**src/rtl/uart_rx_fifo_if.sv**
```systemverilog
// Byte-stream handshake between the UART receive FIFO (master) and the core (slave).
interface uart_rx_fifo_if;
    logic [7:0] rdata;
    logic       rvalid;
    logic       rready;

    modport master (output rdata, output rvalid, input rready);
    modport slave  (input rdata, input rvalid, output rready);
endinterface

```
**src/rtl/uart_rx_fifo.sv**
```systemverilog
// UART receiver (8N1, or 8E1 when UART_RX_PARITY_EN is defined) feeding a first-word-fall-through byte FIFO.
// Sticky ferr/ovf (and perr with parity) flags are cleared by clr; a set in the same cycle wins.
//
// state  | meaning
// IDLE   | line idle, waiting for a falling edge on rx_s
// START  | timing to mid start bit; a high sample there is a false start
// DATA   | sampling 8 data bits LSB first, one per CLKS_PER_BIT
// PARITY | sampling the even-parity bit (UART_RX_PARITY_EN only)
// STOP   | sampling the stop bit, then push or flag the byte
module uart_rx_fifo #(
    parameter int CLKS_PER_BIT = 868,
    parameter int FIFO_AW      = 4
) (
    input  logic             clk,
    input  logic             rstn,
    input  logic             rxd,
    uart_rx_fifo_if.master   rx_bus,
    output logic [FIFO_AW:0] count,
    output logic             ferr,
    output logic             ovf,
`ifdef UART_RX_PARITY_EN
    output logic             perr,
`endif
    input  logic             clr
);

    localparam int CNT_W = $clog2(CLKS_PER_BIT);
    localparam int DEPTH = 1 << FIFO_AW;
    localparam logic [CNT_W-1:0]   HALF_M1 = CNT_W'(CLKS_PER_BIT / 2 - 1);
    localparam logic [CNT_W-1:0]   BIT_M1  = CNT_W'(CLKS_PER_BIT - 1);
    localparam logic [FIFO_AW:0]   FULL_CNT = (FIFO_AW + 1)'(DEPTH);

    typedef enum logic [2:0] {
        S_IDLE,
        S_START,
        S_DATA,
`ifdef UART_RX_PARITY_EN
        S_PARITY,
`endif
        S_STOP
    } state_t;

    state_t             state, state_n;
    logic [CNT_W-1:0]   cnt, cnt_n;
    logic [2:0]         bi, bi_n;
    logic [7:0]         shreg, shreg_n;
    logic               rx_m, rx_s, rx_prev;
    logic               push, ferr_set;
`ifdef UART_RX_PARITY_EN
    logic               par_bit, par_bit_n;
    logic               perr_set;
`endif

    logic [7:0]         mem [DEPTH];
    logic [FIFO_AW-1:0] wr_ptr, rd_ptr;
    logic               full, pop, wr_en, ovf_set;

    always_ff @(posedge clk or negedge rstn) begin
        if (!rstn) begin
            rx_m    <= 1'b1;
            rx_s    <= 1'b1;
            rx_prev <= 1'b1;
        end else begin
            rx_m    <= rxd;
            rx_s    <= rx_m;
            rx_prev <= rx_s;
        end
    end

    always_ff @(posedge clk or negedge rstn) begin
        if (!rstn) begin
            state   <= S_IDLE;
            cnt     <= '0;
            bi      <= '0;
            shreg   <= '0;
`ifdef UART_RX_PARITY_EN
            par_bit <= 1'b0;
`endif
        end else begin
            state   <= state_n;
            cnt     <= cnt_n;
            bi      <= bi_n;
            shreg   <= shreg_n;
`ifdef UART_RX_PARITY_EN
            par_bit <= par_bit_n;
`endif
        end
    end

    always_comb begin
        state_n   = state;
        cnt_n     = cnt + 1'b1;
        bi_n      = bi;
        shreg_n   = shreg;
        push      = 1'b0;
        ferr_set  = 1'b0;
`ifdef UART_RX_PARITY_EN
        par_bit_n = par_bit;
        perr_set  = 1'b0;
`endif
        unique case (state)
            S_IDLE: begin
                cnt_n = '0;
                if (rx_prev && !rx_s) state_n = S_START;
            end
            S_START: begin
                if (cnt == HALF_M1) begin
                    cnt_n = '0;
                    if (rx_s) begin
                        state_n = S_IDLE;
                    end else begin
                        bi_n    = '0;
                        state_n = S_DATA;
                    end
                end
            end
            S_DATA: begin
                if (cnt == BIT_M1) begin
                    cnt_n         = '0;
                    shreg_n[bi]   = rx_s;
                    bi_n          = bi + 3'd1;
`ifdef UART_RX_PARITY_EN
                    if (bi == 3'd7) state_n = S_PARITY;
`else
                    if (bi == 3'd7) state_n = S_STOP;
`endif
                end
            end
`ifdef UART_RX_PARITY_EN
            S_PARITY: begin
                if (cnt == BIT_M1) begin
                    cnt_n     = '0;
                    par_bit_n = rx_s;
                    state_n   = S_STOP;
                end
            end
`endif
            S_STOP: begin
                if (cnt == BIT_M1) begin
                    cnt_n   = '0;
                    state_n = S_IDLE;
                    // A bad stop bit takes precedence; a good one still needs even parity.
                    if (!rx_s) ferr_set = 1'b1;
`ifdef UART_RX_PARITY_EN
                    else if (^{shreg, par_bit}) perr_set = 1'b1;
`endif
                    else push = 1'b1;
                end
            end
            default: state_n = S_IDLE;
        endcase
    end

    assign rx_bus.rvalid = (count != '0);
    assign rx_bus.rdata  = rx_bus.rvalid ? mem[rd_ptr] : 8'h00;
    assign full          = (count == FULL_CNT);
    assign pop           = rx_bus.rvalid && rx_bus.rready;
    // When full, a simultaneous pop frees the slot the push needs.
    assign wr_en         = push && (!full || pop);
    assign ovf_set       = push && full && !pop;

    always_ff @(posedge clk) begin
        if (wr_en) mem[wr_ptr] <= shreg;
    end

    always_ff @(posedge clk or negedge rstn) begin
        if (!rstn) begin
            wr_ptr <= '0;
            rd_ptr <= '0;
            count  <= '0;
        end else begin
            if (wr_en) wr_ptr <= wr_ptr + 1'b1;
            if (pop)   rd_ptr <= rd_ptr + 1'b1;
            case ({wr_en, pop})
                2'b10:   count <= count + 1'b1;
                2'b01:   count <= count - 1'b1;
                default: count <= count;
            endcase
        end
    end

    always_ff @(posedge clk or negedge rstn) begin
        if (!rstn) begin
            ferr <= 1'b0;
            ovf  <= 1'b0;
`ifdef UART_RX_PARITY_EN
            perr <= 1'b0;
`endif
        end else begin
            if (ferr_set)  ferr <= 1'b1;
            else if (clr)  ferr <= 1'b0;
            if (ovf_set)   ovf  <= 1'b1;
            else if (clr)  ovf  <= 1'b0;
`ifdef UART_RX_PARITY_EN
            if (perr_set)  perr <= 1'b1;
            else if (clr)  perr <= 1'b0;
`endif
        end
    end

endmodule
```
**src/flat_wrapper.sv**
```systemverilog
// flat-port wrapper written by rule: the top's interface ports become plain ports
module uart_rx_fifo_flat 
#(
    parameter int CLKS_PER_BIT = 868,
    parameter int FIFO_AW      = 4
)
  (clk, rstn, rxd, count, ferr, ovf, clr, rx_bus_rdata, rx_bus_rvalid, rx_bus_rready);
  uart_rx_fifo_if rx_bus_i ();
  input  logic clk;
  input  logic rstn;
  input  logic rxd;
  output logic [FIFO_AW:0] count;
  output logic ferr;
  output logic ovf;
  input  logic clr;
  output wire logic [$bits(rx_bus_i.rdata)-1:0] rx_bus_rdata;
  output wire logic [$bits(rx_bus_i.rvalid)-1:0] rx_bus_rvalid;
  input wire logic [$bits(rx_bus_i.rready)-1:0] rx_bus_rready;
  assign rx_bus_rdata = rx_bus_i.rdata;
  assign rx_bus_rvalid = rx_bus_i.rvalid;
  assign rx_bus_i.rready = rx_bus_rready;
  uart_rx_fifo #(.CLKS_PER_BIT(CLKS_PER_BIT), .FIFO_AW(FIFO_AW)) u_core (.clk(clk), .rstn(rstn), .rxd(rxd), .rx_bus(rx_bus_i), .count(count), .ferr(ferr), .ovf(ovf), .clr(clr));
endmodule
```
**config.mk**
```make
export PLATFORM = ihp-sg13g2
export DESIGN_NAME = uart_rx_fifo_flat
export DESIGN_NICKNAME = d
export VERILOG_FILES = /design/src/rtl/uart_rx_fifo_if.sv /design/src/rtl/uart_rx_fifo.sv /design/src/flat_wrapper.sv
export SDC_FILE = /design/constraint.sdc
export NUM_CORES = 1
export LEC_CHECK = 0
export BUFFER_PORTS_ARGS = -buffer_cell sg13g2_buf_1
export CAP_MARGIN = 15
export CELL_PAD_IN_SITES_DETAIL_PLACEMENT = 0
export CELL_PAD_IN_SITES_GLOBAL_PLACEMENT = 1
export CORE_MARGIN = 25
export CORE_UTILIZATION = 40
export CTS_CLUSTER_DIAMETER = 40
export DETAILED_ROUTE_END_ITERATION = 6
export PLACE_DENSITY = 0.71
export SLEW_MARGIN = 20
export SYNTH_ARGS = -nofsm -noshare
export SYNTH_HDL_FRONTEND = slang
export SYNTH_SLANG_ARGS = --single-unit
```
**constraint.sdc**
```tcl
create_clock -name clk -period 3 [get_ports clk]
set_clock_uncertainty 0.15 [all_clocks]
set_input_delay 0.6 -clock clk [delete_from_list [all_inputs] [get_ports clk]]
set_output_delay 0.6 -clock clk [all_outputs]
set_load 0.05 [all_outputs]
```
==> metrics <==
Final Slew Violations=0; Metal3 WL post-DR=11800 um; min Tclk post-route=2.57 ns; GPL Wtd Cong=0.477; post-DR wirelength/cell=31.9 um; cells after synthesis=596; multiplexer share of the synthesized area=27.2%; commonest cells after routing, fill and taps aside=dfrbpq_1, mux2_1, tiehi, buf_1, mux4_1; Worst Setup End Kind=output port; simple-gate share of the synthesized area=8.59%; hold_buf cts=0; final hold slack=0.0417 ns; detailed-route wire length=25400 um; Max Root-Sink Buffers=3; Die Ht=242 um; Max Cap Viol=0; DP HPWL=17700 um; share of cells above drive strength 1=8.43%; Total GRT Usage=5.99%; global-route wire length before repair=39400 um; peak supply drop=3.14 mV; Synth area leaders=dfrbpq_1, mux2_1, mux4_1; cell taking the most area after synthesis=dfrbpq_1; status=complete, but fails checks; vias in the first global route=5428; fmax=0.390 GHz; Most used DFF post-synth=dfrbpq_1; Final WS setup=0.433 ns; Final Util=47.5%; num ports=21; Synth Cell Area=14700 um^2; TritonCTS clock tree=done; commonest non-fill, non-tap cell in the layout=dfrbpq_1; Sink Count=169; port buffer count=20; DR WL Metal4=391 um; post-synthesis xor/xnor area fraction=1.68%; synthesized flop and latch total=169; Routed Antenna Nets=0; failing checks=fanout limit; largest net degree at the start of global routing=17; via count=4929; Skew-Pair Late Insertion Delay=0.39 ns; initial core utilization=40.7%; First-pass DRT Iterations=4; Least-Margin Pin Slew=0.548 ns; Layout Cells excl Fill=795; worst slack, placed=0.777 ns; Metal2 wire length=13200 um; n_diodes=0; TritonCTS buffer count=49; Mapped Avg Cell Area=24.6 um^2; placed instance count=737; largest family of logic cells by synthesized area=multiplexers; CTS root buf=buf_8; CP max FO=7; startpoint types=flip-flop; Post-CTS Setup Bufs=0; # setup viols final=0; Site Rows=50; part of the cycle the worst path needs=85.6%; RSZ-0062 raised after global routing=no; Die ar.=58400 um^2; htree depth=5; WP data arrival=1.82 ns; die width=242 um; Setup Total Neg Slack=0 ns; Min-Delay Path Class=flip-flop to flip-flop; core area=36100 um^2; Critical Path RT=2.25 ns; max-fanout violation count=1; register area share after synthesis=56.4%; post-CTS sizing=0; FILL cells=2009; post-synthesis compound-gate area fraction=1.79%; vias per cell=6.20; drt first-iter violations=226; P&R area growth vs syn=16.9%; yosys warns=1; Fin. Hold Viols=0; Worst-path clk slew=0.03 ns; Rel. slew slack=78.1%; Tapcells=0; final net count=793; Remaining DRCs=0; P_leak=1.28 uW; global route overflow=0; top cell type's share of synthesized area=56.4%; Crit Path Class=flip-flop to output port; Power Dens Cells=382 nW/um^2; Synth cell types=35; antenna violations before repair=0
per-layer routing:
layer   share of wire [%]  global-route usage [%]
Metal2                 52                    14.2
Metal3                 47                    10.1
Metal4                1.5                  0.0447
Metal5                  0                       0
cells by family after synthesis:
group	Yosys count
other	1
muxes	176
AOI/OAI and AO/OA	27
buffers and inverters	75
xor gates and xnor gates	17
and+or+nand+nor	131
DFF	169
report_power, final:
part	switching (uW)	internal, uW	total, uW
registers	84.0	3140	3220
logic	349	632	981
clock network	753	1590	2350
total	1190	5360	6550
state kept, by name, summed over array words and instances, names as in the netlist, 2 cells and up:
name	cells
u_core.rd_ptr	4
u_core.mem	128
u_core.shreg	8
u_core.state	2
u_core.cnt	10
u_core.bi	3
u_core.wr_ptr	4
u_core.count	5
final timing paths:
kind                                        from          endpoint  cells past startpoint  slack [ns]
max in group asynchronous                   rstn   u_core.shreg[7]                      3        1.75
worst min register to register       u_core.rx_m       u_core.rx_s                      0        0.04
worst max register to register     u_core.cnt[8]  u_core.mem[8][0]                      6        1.01
worst min-delay path                 u_core.rx_m       u_core.rx_s                      0        0.04
min in group asynchronous                   rstn   u_core.count[1]                      1        0.38
worst max-delay path            u_core.rd_ptr[2]   rx_bus_rdata[7]                      6        0.43
synthesized netlist by cell type (6+ instances only):
library cell,instances
nand3_1,9
nand2_1,28
buf_1,34
buf_2,19
xnor2_1,13
mux2_1,136
nor2_1,23
nand2b_1,10
inv_1,13
and2_1,11
dfrbpq_1,169
mux4_1,40
buf_4,7
nor4_1,6
o21ai_1,13
a21oi_1,8
nand4_1,10
worst max-delay path, cell delays in order, from the launching register on:
cell      delay, ns
dfrbpq_1       0.26
buf_1          0.19
buf_1          0.25
mux4_1         0.29
mux4_1         0.19
and2_1         0.08
buf_1          0.18
stage by stage:
step | cell area, um^2 | total power [uW]
global placement | 15600 | 4230
finish | 17200 | 6550
CTS | 17200 | 6580
global route | 17200 | 6740
detailed placement | 15600 | 4240
floorplan | 15600 | 4070
cell type report:
cell class / count / area (um^2) / area share [%]
tie: 128 / 929 / 5.41
timing repair buffer: 76 / 572 / 3.33
clock buffer: 49 / 1500 / 8.76
inverter: 13 / 70.8 / 0.412
sequential: 169 / 8280 / 48.2
multi-input combinational: 351 / 5760 / 33.6
clock inverter: 9 / 49.0 / 0.285
Note: power is estimated with default switching activity, not from simulation.
